[src/rtl/uart_pkg.sv]
// uart_pkg: state encoding, parity modes and oversampling constants shared by the UART transmitter and receiver
package uart_pkg;

    typedef enum logic [2:0] {S_IDLE, S_START, S_DATA, S_PARITY, S_STOP} tx_state_t;

    localparam int PAR_NONE = 0;
    localparam int PAR_EVEN = 1;
    localparam int PAR_ODD  = 2;

    localparam int OVERSAMPLE  = 16;
    localparam int SAMPLE_LAST = OVERSAMPLE - 1;

    function automatic logic parity_bit(input logic [7:0] d, input int mode);
        return (mode == PAR_ODD) ? ~^d : (mode == PAR_EVEN) ? ^d : 1'b1;
    endfunction

endpackage

[src/rtl/uart_tx_fifo.sv]
// uart_tx_fifo: circular holding FIFO between the byte handshake and the serialiser
module uart_tx_fifo #(
    parameter int WIDTH = 8,
    parameter int DEPTH = 4
) (
    input  logic             clk,
    input  logic             rst,
    input  logic             push,
    input  logic             pop,
    input  logic [WIDTH-1:0] din,
    output logic [WIDTH-1:0] dout,
    output logic             full,
    output logic             empty
);
    localparam int AW = $clog2(DEPTH);

    logic [WIDTH-1:0] mem [DEPTH];
    logic [AW-1:0]    wr_ptr, rd_ptr;
    logic [AW:0]      count;

    // DEPTH is a power of two, so the count MSB alone marks full
    assign full  = count[AW];
    assign empty = count == '0;
    assign dout  = mem[rd_ptr];

    always_ff @(posedge clk)
        if (push) mem[wr_ptr] <= din;

    always_ff @(posedge clk or posedge rst) begin
        if (rst) begin
            wr_ptr <= '0;
            rd_ptr <= '0;
            count  <= '0;
        end else begin
            if (push) wr_ptr <= wr_ptr + AW'(1);
            if (pop) rd_ptr <= rd_ptr + AW'(1);
            if (push && !pop) count <= count + (AW+1)'(1);
            else if (pop && !push) count <= count - (AW+1)'(1);
        end
    end

endmodule

[src/rtl/uart_tx.sv]
// uart_tx: FIFO-buffered UART serialiser (start, LSB-first data, optional parity, stop) on a 16x clk_en tick
module uart_tx
    import uart_pkg::*;
#(
    parameter int DATA_BITS  = 8,
    parameter int PARITY     = 0,
    parameter int STOP_BITS  = 1,
    parameter int FIFO_DEPTH = 4
) (
    input  logic                 clk,
    input  logic                 rst,
    input  logic                 clk_en,
    input  logic [DATA_BITS-1:0] tx_data,
    input  logic                 tx_valid,
    output logic                 tx_ready,
    output logic                 tx,
    output logic                 tx_busy,
    output logic                 tx_done
);
    localparam int SW = $clog2(OVERSAMPLE);

    tx_state_t            state, state_nx;
    logic [SW-1:0]        sample, sample_nx;
    logic [2:0]           index, index_nx;
    logic [DATA_BITS-1:0] shift, shift_nx, fifo_dout;
    logic                 par, par_nx, tx_nx, done_nx;
    logic                 push, pop, full, empty, bit_end;

    assign push     = tx_valid && !full;
    assign tx_ready = !full;
    assign tx_busy  = state != S_IDLE || !empty;
    assign bit_end  = clk_en && sample == SW'(SAMPLE_LAST);

    uart_tx_fifo #(.WIDTH(DATA_BITS), .DEPTH(FIFO_DEPTH)) u_fifo (
        .clk(clk),
        .rst(rst),
        .push(push),
        .pop(pop),
        .din(tx_data),
        .dout(fifo_dout),
        .full(full),
        .empty(empty)
    );

    always_ff @(posedge clk or posedge rst) begin
        if (rst) begin
            state   <= S_IDLE;
            sample  <= '0;
            index   <= '0;
            shift   <= '0;
            par     <= 1'b0;
            tx      <= 1'b1;
            tx_done <= 1'b0;
        end else begin
            state   <= state_nx;
            sample  <= sample_nx;
            index   <= index_nx;
            shift   <= shift_nx;
            par     <= par_nx;
            tx      <= tx_nx;
            tx_done <= done_nx;
        end
    end

    always_comb begin
        state_nx  = state;
        sample_nx = (state != S_IDLE && clk_en) ? sample + SW'(1) : sample;
        index_nx  = index;
        shift_nx  = shift;
        par_nx    = par;
        done_nx   = 1'b0;
        case (state)
            S_START:  if (bit_end) state_nx = S_DATA;
            S_DATA: if (bit_end) begin
                shift_nx = shift >> 1;
                index_nx = index + 3'd1;
                if (index == 3'(DATA_BITS - 1)) begin
                    state_nx = (PARITY == PAR_NONE) ? S_STOP : S_PARITY;
                    index_nx = '0;
                end
            end
            S_PARITY: if (bit_end) state_nx = S_STOP;
            S_STOP: if (bit_end) begin
                index_nx = index + 3'd1;
                if (index == 3'(STOP_BITS - 1)) begin
                    done_nx  = 1'b1;
                    index_nx = '0;
                    state_nx = S_IDLE;
                end
            end
            default: ;
        endcase
        // Loading from IDLE or straight off the last stop bit gives back-to-back frames with no idle bit
        pop = (state == S_IDLE || done_nx) && !empty;
        if (pop) begin
            state_nx  = S_START;
            shift_nx  = fifo_dout;
            par_nx    = parity_bit(8'(fifo_dout), PARITY);
            sample_nx = '0;
            index_nx  = '0;
        end
        tx_nx = (state_nx == S_START) ? 1'b0 :
                (state_nx == S_DATA) ? shift_nx[0] :
                (state_nx == S_PARITY) ? par_nx : 1'b1;
    end

endmodule

[config.mk]
export PLATFORM = ihp-sg13g2
export DESIGN_NAME = uart_tx
export DESIGN_NICKNAME = d
export VERILOG_FILES = /design/src/rtl/uart_pkg.sv /design/src/rtl/uart_tx_fifo.sv /design/src/rtl/uart_tx.sv
export SDC_FILE = /design/constraint.sdc
export NUM_CORES = 1
export LEC_CHECK = 0
export BUFFER_PORTS_ARGS = -buffer_cell sg13g2_buf_2
export CAP_MARGIN = 0
export CORE_MARGIN = 20
export CORE_UTILIZATION = 35
export DETAILED_ROUTE_END_ITERATION = 8
export PLACE_DENSITY = 0.51
export REMOVE_ABC_BUFFERS = 1
export SYNTH_ARGS = -nofsm -noshare
export SYNTH_HDL_FRONTEND = slang
export SYNTH_SLANG_ARGS = --single-unit
[constraint.sdc]
create_clock -name clk -period 1.1 [get_ports clk]
set_input_delay 0.165 -clock clk [delete_from_list [all_inputs] [get_ports clk]]
set_output_delay 0.165 -clock clk [all_outputs]
set_load 0.02 [all_outputs]
# Word-level counts from Yosys, hierarchy flattened
# Memory sizes are Yosys's and may differ from the RTL's.
# Cells that the tools add are included.
# word_totals
regBits	28
out_inout_bits	4
ram_bits	32
n_memories	1
in_bits	12
word_cells	82
# classes
addsub	6
reduce_logical	23
muxes	30
eq_ne	11
# mem_list
memory	words	width	read_ports	rd_ports_with_merged_regs	write_ports	line_no	text
u_fifo.mem	4	8	1	0	1	uart_tx_fifo.sv:17	logic [WIDTH-1:0] mem [DEPTH];
# ops
op	count
$mux 3	14
$mux 8	3
$eq 3x2->1 const B	4
$pmux 3 s4	1
$logic_not 3->1	3
$mux 1	9
$mux 4	2
$reduce_bool 2->1	4
$add 3x1->3 const B	2
$eq 3x1->1 const B	2
$eq 3x3->1 const B	2
$logic_and 1x1->1	6
$ne 3x2->1 const B	2
$pmux 3 s2	1
$reduce_bool 3->1	2
$add 2x1->2 const B	2
$add 4x1->4 const B	1
$eq 4x4->1 const B	1
$logic_not 1->1	4
$reduce_and 3->1	1
$sub 3x1->3 const B	1
$logic_or 1x1->1	2
$reduce_and 2->1	1

# Depth between registers and ports, before layout
# Gate-level depths: netlist of the first run.
# logic_depth
depth_word	11
mapped_depth	8

# By module
# From an unflattened synthesis of the first run, not the netlist that was laid out.
# hier_totals
hier_cells	233
area_unflattened_um2	5299.5
# by_module_without_submodules
mod	seq_area_each_um2	n_inst	area_per_inst_um2	cells_each
uart_tx_fifo	1910.6	1	3162.5	109
uart_tx	1028.8	1	2137.0	124

# Worst setup path after synthesis of the first run
# OpenSTA, ideal clock, no wires.
# synth_timing
path_type	reg-to-reg
from	register sample[0]
to	register shift[0]
stages_incl_launch_ff	7
arrival_time_ns	1.050
setup_slack_ns	-0.073
n_path_buf	2
setup_time_ns	0.123
cell_sequence	dfrbpq_1 nand4_1 or3_1 buf_4 a221oi_1 buf_4 mux2_2
# synth_via
elab_chain_len	7
# synth_lines
item	line_no	text
start: declaration	uart_tx.sv:23	logic [SW-1:0] sample, sample_nx;
start signal: assignment	uart_tx.sv:56	sample <= sample_nx;
$eq 4x4->1 (*)	uart_tx.sv:32	assign bit_end = clk_en && sample == SW'(SAMPLE_LAST);
$logic_and 1x1->1 (*)	uart_tx.sv:32	
$mux 1	uart_tx.sv:83	S_STOP: if (bit_end) begin
$mux 1	uart_tx.sv:72	case (state)
$logic_or 1x1->1	uart_tx.sv:94	pop = (state == S_IDLE || done_nx) && !empty;
$logic_and 1x1->1	uart_tx.sv:94	
$mux 8 (*)	uart_tx.sv:95	if (pop) begin
via shift_nx[0]	uart_tx.sv:25	logic [DATA_BITS-1:0] shift, shift_nx, fifo_dout;
end signal: assignment	uart_tx.sv:58	shift <= shift_nx;
end: declaration	uart_tx.sv:25	
# Mark *: on every way through the listed nets, which the timed path passes. The rest lies on a longest branch. The select of a mux whose other input is x is not followed.
# A chain may end at the register's enable or synchronous reset.

# Worst setup path in the final report of the first run
# layout_timing
from	register index[0]
to	register index[1]
# layout_via
elab_chain_len	8
# layout_lines
item	line_no	text
start: declaration	uart_tx.sv:24	logic [2:0] index, index_nx;
start signal: assignment	uart_tx.sv:57	index <= index_nx;
$logic_not 3->1	uart_tx.sv:85	if (index == 3'(STOP_BITS - 1)) begin
$mux 1	uart_tx.sv:85	
$mux 1	uart_tx.sv:83	
$mux 1	uart_tx.sv:72	
$logic_or 1x1->1	uart_tx.sv:94	
$logic_and 1x1->1	uart_tx.sv:94	
$ne 3x2->1 (no line) or $reduce_bool 3->1 (tied branches)	--	
$reduce_and 3->1 (no line)	--	
# Parallel ways exist; a longest one is shown, timed or not. The select of a mux whose other input is x is not followed.

==> results.json, run 1 <==
{
  "crit_type": "reg -> reg",
  "die_h_um": 162,
  "maxSlewHeadroom_pct": 90.5,
  "rsz0062_at_grt": "yes",
  "metal2_length_um": 4270,
  "crit_path_top_delay_cell": "dfrbpq_1",
  "h-tree-depth": 4,
  "setup_viol": 6,
  "cts_made_buffers": 17,
  "critPathMaxFanout": 5,
  "path_common_cell": "o21ai_1",
  "antenna_found_initial": 0,
  "avgSynthCellArea_um2": 22.1,
  "io_pins": 16,
  "path_clk_slew_ps": 30,
  "pre_cts_slack_ps": -70.1,
  "slowest_delay_ps": 170,
  "wl_per_cell_um": 23.5,
  "grt_remaining_overflow": 0,
  "synth_ff_type": "dfrbpq_1",
  "drv_slew": 0,
  "whs_ps": 50.9,
  "p_seq_share_pct": 61.3,
  "gp_congestion": 0.468,
  "dr.pass1.iters": 4,
  "cpLargestDelayFamily": "compound AO/OA/AOI/OAI gates",
  "n_tap_cell": 0,
  "ys_types": 34,
  "final_hold_viol_count": 0,
  "cts_tree": "done",
  "p_per_area_nw_per_um2": 794,
  "period_share_pct": 102,
  "syn-cell-area_um2": 5230,
  "violations": "fanout limit, setup timing",
  "p_clk_share_pct": 33.8,
  "initial_utilization_pct": 36.6,
  "area_growth_pct": 21.6,
  "num_rows": 31,
  "dp_hpwl_um": 5910,
  "switching_share_pct": 15.3,
  "metal4_length_um": 144,
  "num-fill-cells": 846,
  "fin_ws_ps": -17.3,
  "worstMarginPinSlew_ps": 239,
  "ys_ff_latch": 60,
  "min-delay-path-class": "in -> reg",
  "synth_seq_area_share_pct": 56.2,
  "p_leak_nw": 530,
  "start_kind": "register",
  "cp-end-kind": "register",
  "status": "complete, but fails checks",
  "grt_util_metal4_pct": 0,
  "busiest_layer": "Metal2",
  "ant_nets": 0,
  "fanout_violations": 1,
  "critPathArrivalTime_ps": 1330,
  "vias": 2034,
  "drcViolationCount": 0,
  "worstPathRequired_ps": 1310,
  "coreArea_um2": 14300,
  "yosys_warnings": 1,
  "power.switching_mw": 0.773,
  "grt_max_degree": 17,
  "drive_above_1_share_pct": 16.8,
  "antenna_cells": 0,
  "syn_inst": 237,
  "via_per_inst": 5.88,
  "pwr-share-comb_pct": 4.9,
  "finClkSkew_ps": 2.32,
  "dieArea_um2": 26300,
  "max_freq_mhz": 895,
  "grtUsagemetal2_pct": 10.8,
  "die_w_um": 162,
  "track_usage_pct": 4.52,
  "clk_latency_ps": 330,
  "port_buffers": 15,
  "metal3_length_um": 3710,
  "drt_iter0_markers": 81,
  "grt_pass1_vias": 2163,
  "path_buf_inv": 2,
  "path_cells": "or3_1 > buf_2 > a221oi_1 > o21ai_1 > buf_1 > nand2b_1 > o21ai_1",
  "ir_drop_v": 0.0128,
  "drv_cap": 0,
  "cts.sinks": 60,
  "register_area_um2": 2940,
  "nets": 356,
  "wirelength_um": 8130,
  "metal3_usage_pct": 7.64,
  "clk_path_buf_depth": 2,
  "multi_input_area_um2": 2060,
  "grt_first_pass_wirelength_um": 13100,
  "intPower_mw": 4.28,
  "final.min_clock_period_ps": 1120,
  "root_buffer": "buf_4"
}
-- per-stage QoR --
stage	cell area (µm²)	TNS [ps]	utilization (%)	instances	total power [mW]
2_1_floorplan	5270	-4890	-	254	3.26
3_3_place_gp	5840	-744	40.9	314	3.36
3_5_place_dp	5840	-626	40.9	314	3.36
4_1_cts	6320	-138	44.2	341	5.09
5_1_grt	6360	-1400	44.5	346	5.22
6_report	6360	-51.2	44.5	346	5.05
-- synth_stat cells, drive strengths merged, types with 2 or more instances --
library cell  count  area, µm²
a21o              3       38.1
a21oi             4       36.3
a221oi            4       58.1
a22oi            11        119
and2              3       27.2
and4              2       29.0
buf              14        191
dfrbpq           60       2940
inv               7       38.1
mux2             34        619
mux4              8        305
nand2            18        131
nand2b            8       72.6
nand3            10       90.7
nand4             7       76.2
nor2              9       68.9
nor2b             7       67.1
o21ai             9       81.6
or3               4       50.8
xnor2             5       72.6
xor2              4       58.1
-- logic make-up (layout without fill, tap and decap cells) --
logic type / count (synthesis) / after routing / synth area share [%]
AND/OR/NAND/NOR: 73 / 73 / 12.8
flip-flops: 60 / 60 / 56.2
multiplexers: 42 / 42 / 17.7
AO/OA/AOI/OAI: 31 / 31 / 6.37
buffers and inverters: 21 / 99 / 4.37
XOR/XNOR: 9 / 9 / 2.50
other: 1 / 32 / 0.139
-- worst paths after layout --
kind	start	end	slack, ps	cells after the start
setup / recovery	index[0]	index[1]	-20	7
hold / removal	tx_data[1]	u_fifo.mem[3][1]	50	2
min in group asynchronous	rst	u_fifo.wr_ptr[1]	200	2
hold reg to reg	par	par	290	1
setup reg to reg	index[0]	index[1]	-20	7
max in group asynchronous	rst	sample[3]	690	3
-- power groups by stage --
| stage | combinational [mW] | clock [mW] | sequential [mW] |
|---|---|---|---|
| after floorplan | 0.136 | 0 | 3.13 |
| after global placement | 0.243 | 0 | 3.12 |
| after detailed placement | 0.240 | 0 | 3.12 |
| after CTS | 0.242 | 1.75 | 3.09 |
| after global routing | 0.279 | 1.84 | 3.10 |
| final | 0.249 | 1.71 | 3.10 |
-- per-layer routing --
layer | vias to the layer above | part of all wire (%)
Metal1 | 1099 | -
Metal3 | 26 | 46
Metal4 | 0 | 1.8
Metal5 | - | 0
Metal2 | 909 | 53
-- flip-flops by register name, summed over array words and instances, names as in the netlist --
register and cells:
u_fifo.mem 32, shift 8, sample 4, index 3
state 3, u_fifo.count 3, u_fifo.rd_ptr 2, u_fifo.wr_ptr 2
par 1, tx 1, tx_done 1
-- cells in the final DEF (no fill, tap or decap), types with 3 or more instances in the layout --
cell and instances:
nand2b_1 8, a221oi_1 4, a21o_1 3, inv_1 10
nor2b_1 6, nand3_1 10, nor2_2 3, nor2_1 6
o21ai_1 9, xnor2_1 5, dfrbpq_2 3, buf_8 22
or3_1 4, a21oi_1 4, buf_1 39, and2_1 3
buf_2 25, nand4_1 7, nand2_1 18, a22oi_1 11
dfrbpq_1 57, xor2_1 4, mux2_1 33, mux4_1 8
tiehi 32
-- final cells by class --
| class | count | area share, % |
|---|---|---|
| clock buffer | 17 | 6.16 |
| inverter | 7 | 0.627 |
| clock inverter | 4 | 0.342 |
| sequential | 60 | 46.3 |
| tie | 32 | 3.65 |
| timing repair buffer | 71 | 10.5 |
| multi-input combinational | 155 | 32.5 |
-- repair_timing --
action | CTS | global route
pin swaps | 8 | 17
hold buffers | 0 | 0
gates resized for setup | 5 | 5
setup endpoints to repair | 16 | 21
setup buffers | 6 | 7
Power figures use the tool's default switching activity.
==> inputs of run 2 (changes only) <==
--- a/config.mk
+++ b/config.mk
@@ -8,9 +8,9 @@
 export BUFFER_PORTS_ARGS = -buffer_cell sg13g2_buf_2
 export CAP_MARGIN = 0
 export CORE_MARGIN = 20
-export CORE_UTILIZATION = 35
+export CORE_UTILIZATION = 54
 export DETAILED_ROUTE_END_ITERATION = 8
-export PLACE_DENSITY = 0.51
+export PLACE_DENSITY = 0.75
 export REMOVE_ABC_BUFFERS = 1
 export SYNTH_ARGS = -nofsm -noshare
 export SYNTH_HDL_FRONTEND = slang
==> results.json, run 2 (synthesis results as in run 1) <==
{
  "place_area_um2": 5840,
  "gp_congestion": 0.483,
  "antenna_cells": 0,
  "rsz0062_at_grt": "yes",
  "h-tree-depth": 4,
  "path_clk_slew_ps": 30,
  "n_tap_cell": 0,
  "final_common_cell": "dfrbpq_1",
  "critPathMaxFanout": 4,
  "slowest_delay_ps": 200,
  "fin_ws_ps": -64.9,
  "fanout_violations": 1,
  "final_cell_mix": "58 x dfrbpq_1, 33 x mux2_1, 33 x buf_1",
  "grt_first_pass_wirelength_um": 12900,
  "power_mw": 5.14,
  "multi_input_area_um2": 2100,
  "crit_path_top_delay_cell": "nand4_1",
  "min-delay-path-class": "in -> reg",
  "reg_top3": "u_fifo.mem (32), shift (8), sample (4)",
  "cts_tree": "done",
  "top_register": "u_fifo.mem",
  "cts_made_buffers": 17,
  "period_share_pct": 106,
  "die_w_um": 138,
  "reg2reg_depth": 6,
  "antenna_found_initial": 0,
  "postLayoutCellArea_um2": 6440,
  "ctsHoldBuffers": 0,
  "wirelength_um": 8010,
  "metal4_length_um": 199,
  "highest_layer": "Metal4",
  "vias": 2059,
  "wl_per_cell_um": 23.2,
  "metal3_length_um": 3340,
  "status": "complete, but fails checks",
  "drv_cap": 0,
  "die_h_um": 138,
  "via_per_inst": 5.95,
  "grt_max_degree": 17,
  "port_buffers": 15,
  "clk_latency_ps": 330,
  "coreArea_um2": 9250,
  "max_freq_mhz": 858,
  "largest_reg_flops": 32,
  "initial_utilization_pct": 56.5,
  "drive_above_1_share_pct": 20.2,
  "cp-end-kind": "register",
  "grt_pass1_vias": 2174,
  "final_hold_viol_count": 0,
  "drcViolationCount": 0,
  "p_per_area_nw_per_um2": 798,
  "ir_drop_v": 0.00644,
  "pre_cts_slack_ps": -114,
  "setup_viol": 16,
  "worstMarginPinSlew_ps": 238,
  "dieArea_um2": 19200,
  "root_buffer": "buf_4",
  "p_leak_nw": 222,
  "crit_type": "reg -> reg",
  "maxSlewHeadroom_pct": 90.5,
  "io_pins": 16,
  "violations": "fanout limit, setup timing",
  "finClkSkew_ps": 3.03,
  "drv_slew": 0,
  "path_cells": "buf_2 > and4_1 > nand4_1 > mux2_1 > buf_1 > mux2_2",
  "num_rows": 25,
  "grt_remaining_overflow": 0,
  "critPathArrivalTime_ps": 1380,
  "final.min_clock_period_ps": 1160,
  "track_usage_pct": 5.96,
  "metal2_length_um": 4470,
  "num-fill-cells": 409,
  "start_kind": "register",
  "dr.pass1.iters": 4,
  "area_growth_pct": 23.0,
  "drt_iter0_markers": 116,
  "dp_hpwl_um": 5540,
  "nets": 356,
  "cts.sinks": 60,
  "clk_path_buf_depth": 2,
  "register_area_um2": 2940,
  "min_path_cells": 2,
  "ant_nets": 0,
  "worstPathRequired_ps": 1310
}
-- run 2: changes by cell type in the layout (fill, tap and decap cells not counted), moves of 2 or more --
cell | previous run | this run
buf_1 | 39 | 33
buf_2 | 25 | 28
buf_8 | 22 | 24
nand2_1 | 18 | 16
nand2_2 | 0 | 2
nor2_1 | 6 | 3
nor2_2 | 3 | 6
-- run 2: cell type report --
| cell class | count | area share, % |
|---|---|---|
| clock inverter | 4 | 0.338 |
| inverter | 7 | 0.592 |
| multi-input combinational | 155 | 32.6 |
| tie | 32 | 3.61 |
| timing repair buffer | 71 | 11.1 |
| sequential | 60 | 45.7 |
| clock buffer | 17 | 6.09 |
-- run 2: final timing paths --
path                            startpoint          endpoint  slack (ps)
worst min register to register    shift[2]          shift[2]         290
max in group asynchronous              rst          shift[2]         670
worst min-delay path            tx_data[2]  u_fifo.mem[3][2]          50
worst max register to register   sample[0]          shift[0]         -60
worst max-delay path             sample[0]          shift[0]         -60
min in group asynchronous              rst   u_fifo.count[2]         130
-- run 2: where the power goes --
group | internal (mW) | switching (mW)
clock | 1.10 | 0.611
combinational | 0.161 | 0.177
sequential | 3.05 | 0.0311
total | 4.32 | 0.819
-- run 2: what timing repair did --
action / CTS / global route
hold endpoints to repair: 0 / 0
setup buffers: 8 / 5
pin swaps: 10 / 17
gates resized for setup: 7 / 10
setup endpoints to repair: 18 / 23
-- run 2: through the flow --
stage / hold slack, ps / instances / util (%) / setup TNS (ps)
6_report: 49.6 / 346 / 69.5 / -531
5_1_grt: 24.9 / 346 / 69.5 / -2060
4_1_cts: 37.9 / 342 / 68.6 / -447
3_5_place_dp: 279 / 313 / 63.2 / -1160
3_3_place_gp: 276 / 313 / 63.2 / -1190
2_1_floorplan: 263 / 254 / - / -4890
-- run 2: routing by layer --
metal | vias to the layer above | track usage (%)
Metal1 | 1103 | -
Metal3 | 32 | 9.26
Metal5 | - | 0
Metal4 | 0 | 0.169
Metal2 | 924 | 15.2
-- run 2: critical path, delay by kind of cell (launching register included) --
kind                   cells  cell delay, ps
and+or+nand+nor            2             390
DFF                        1             190
muxes                      2             310
buffers and inverters      2             160
==> inputs of run 3 (changes only) <==
--- a/config.mk
+++ b/config.mk
@@ -12,6 +12,7 @@
 export DETAILED_ROUTE_END_ITERATION = 8
 export PLACE_DENSITY = 0.75
 export REMOVE_ABC_BUFFERS = 1
+export SETUP_SLACK_MARGIN = 0.2
 export SYNTH_ARGS = -nofsm -noshare
 export SYNTH_HDL_FRONTEND = slang
 export SYNTH_SLANG_ARGS = --single-unit
==> results.json, run 3 (synthesis results as in run 1) <==
{
  "crit_type": "reg -> reg",
  "finClkSkew_ps": 10.5,
  "final_common_cell": "dfrbpq_1",
  "path_buf_inv": 4,
  "drcViolationCount": 0,
  "cts_tree": "done",
  "vias": 2117,
  "antenna_found_initial": 0,
  "final.min_clock_period_ps": 1170,
  "cp-end-kind": "register",
  "endpoint": "u_fifo.count[1]",
  "place_area_um2": 5840,
  "port_buffers": 15,
  "fin_util_pct": 71.9,
  "grt_util_metal4_pct": 0,
  "critical_path_depth": 8,
  "h-tree-depth": 4,
  "dieArea_um2": 19200,
  "crit_path_top_delay_cell": "dfrbpq_1",
  "n_tap_cell": 0,
  "via_per_inst": 5.85,
  "grt_max_degree": 17,
  "drive_above_1_share_pct": 22.7,
  "r2r_end": "u_fifo.count[1]",
  "cts.sinks": 60,
  "grtUsagemetal2_pct": 16.4,
  "power_mw": 5.16,
  "stdcell_count": 362,
  "rrSetupSlack_ps": -70,
  "gp_congestion": 0.483,
  "pre_cts_slack_ps": -114,
  "cpLargestDelayFamily": "simple AND/OR/NAND/NOR gates",
  "largest_reg_flops": 32,
  "cp-startpoint": "index[0]",
  "busiest_layer": "Metal2",
  "num-fill-cells": 389,
  "metal3_usage_pct": 9.32,
  "max_freq_mhz": 856,
  "nets": 372,
  "antenna_cells": 0,
  "clk_path_buf_depth": 2,
  "top_register": "u_fifo.mem",
  "setup_tns_ps": -680,
  "cts_made_buffers": 17,
  "start_kind": "register",
  "final_hold_viol_count": 0,
  "coreArea_um2": 9250,
  "drt_iter0_markers": 168,
  "initial_utilization_pct": 56.5,
  "track_usage_pct": 6.20,
  "dp_hpwl_um": 5540,
  "p_per_area_nw_per_um2": 776,
  "status": "complete, but fails checks",
  "dp.cells": 313,
  "die_h_um": 138,
  "area_growth_pct": 27.1,
  "whs_ps": 50.4,
  "p_leak_nw": 214,
  "slowest_delay_ps": 170,
  "reg2reg_depth": 8,
  "path_clk_slew_ps": 30,
  "reg_top3": "u_fifo.mem (32), shift (8), sample (4)",
  "clk_latency_ps": 330,
  "setup_viol": 17,
  "drv_cap": 0,
  "drv_slew": 0,
  "period_share_pct": 106,
  "rsz0062_at_grt": "yes",
  "fanout_violations": 1,
  "final_cell_mix": "57 x dfrbpq_1, 44 x buf_1, 33 x mux2_1",
  "path_cells": "or3_1 > or3_1 > buf_1 > buf_2 > buf_8 > buf_1 > a221oi_1 > o21ai_1",
  "num_rows": 25,
  "ant_nets": 0,
  "violations": "fanout limit, setup timing",
  "worstPathRequired_ps": 1300,
  "grt_remaining_overflow": 0,
  "critPathArrivalTime_ps": 1370,
  "fin_ws_ps": -68.1,
  "grt_pass1_vias": 2209,
  "postLayoutCellArea_um2": 6650,
  "critPathMaxFanout": 5,
  "wl_per_cell_um": 23.0,
  "io_pins": 16,
  "r2r-start": "index[0]",
  "die_w_um": 138,
  "worstMarginPinSlew_ps": 232,
  "maxSlewHeadroom_pct": 90.7,
  "ir_drop_v": 0.00643,
  "dr.pass1.iters": 4,
  "grt_first_pass_wirelength_um": 13500,
  "wirelength_um": 8320,
  "min-delay-path-class": "in -> reg",
  "root_buffer": "buf_4"
}
==> run 3: area by class of cell <==
cell class              count  area [µm²]  area share [%]
multi-input cells         155        2120            31.8
repair buffers             87         900            13.5
clock inverters             4        21.8           0.327
flip-flops and latches     60        2940            44.3
tie cells                  32         232            3.49
clock buffers              17         392            5.89
inverters                   7        43.5           0.655
==> run 3: metal layers <==
metal | vias to the layer above | share of wire [%] | wire (µm)
Metal1 | 1134 | - | -
Metal2 | 938 | 56 | 4690
Metal3 | 43 | 41 | 3420
Metal4 | 2 | 2.6 | 215
Metal5 | - | 0.012 | 1
==> run 3: report_power, final <==
group / internal, mW / switching, mW
clock network: 1.10 / 0.614
registers: 3.05 / 0.0310
logic: 0.176 / 0.184
total: 4.33 / 0.830
==> run 3: worst min-delay path by stage <==
stage	startpoint	endpoint	slack, ps	depth (start not counted)
5_1_grt	tx_data[2]	u_fifo.mem[1][2]	30	2
6_report	tx_data[2]	u_fifo.mem[2][2]	50	2
4_1_cts	tx_data[2]	u_fifo.mem[3][2]	40	2
2_1_floorplan	par	par	260	1
3_5_place_dp	shift[3]	shift[3]	280	2
3_3_place_gp	shift[3]	shift[3]	280	2
==> run 3: timing repair <==
item / in CTS / in global routing
resized for setup: 24 / 11
hold endpoints to repair: 0 / 0
hold buffers: 0 / 0
endpoints found under the setup margin: 59 / 60
pin swaps: 24 / 16
setup buffers: 21 / 7
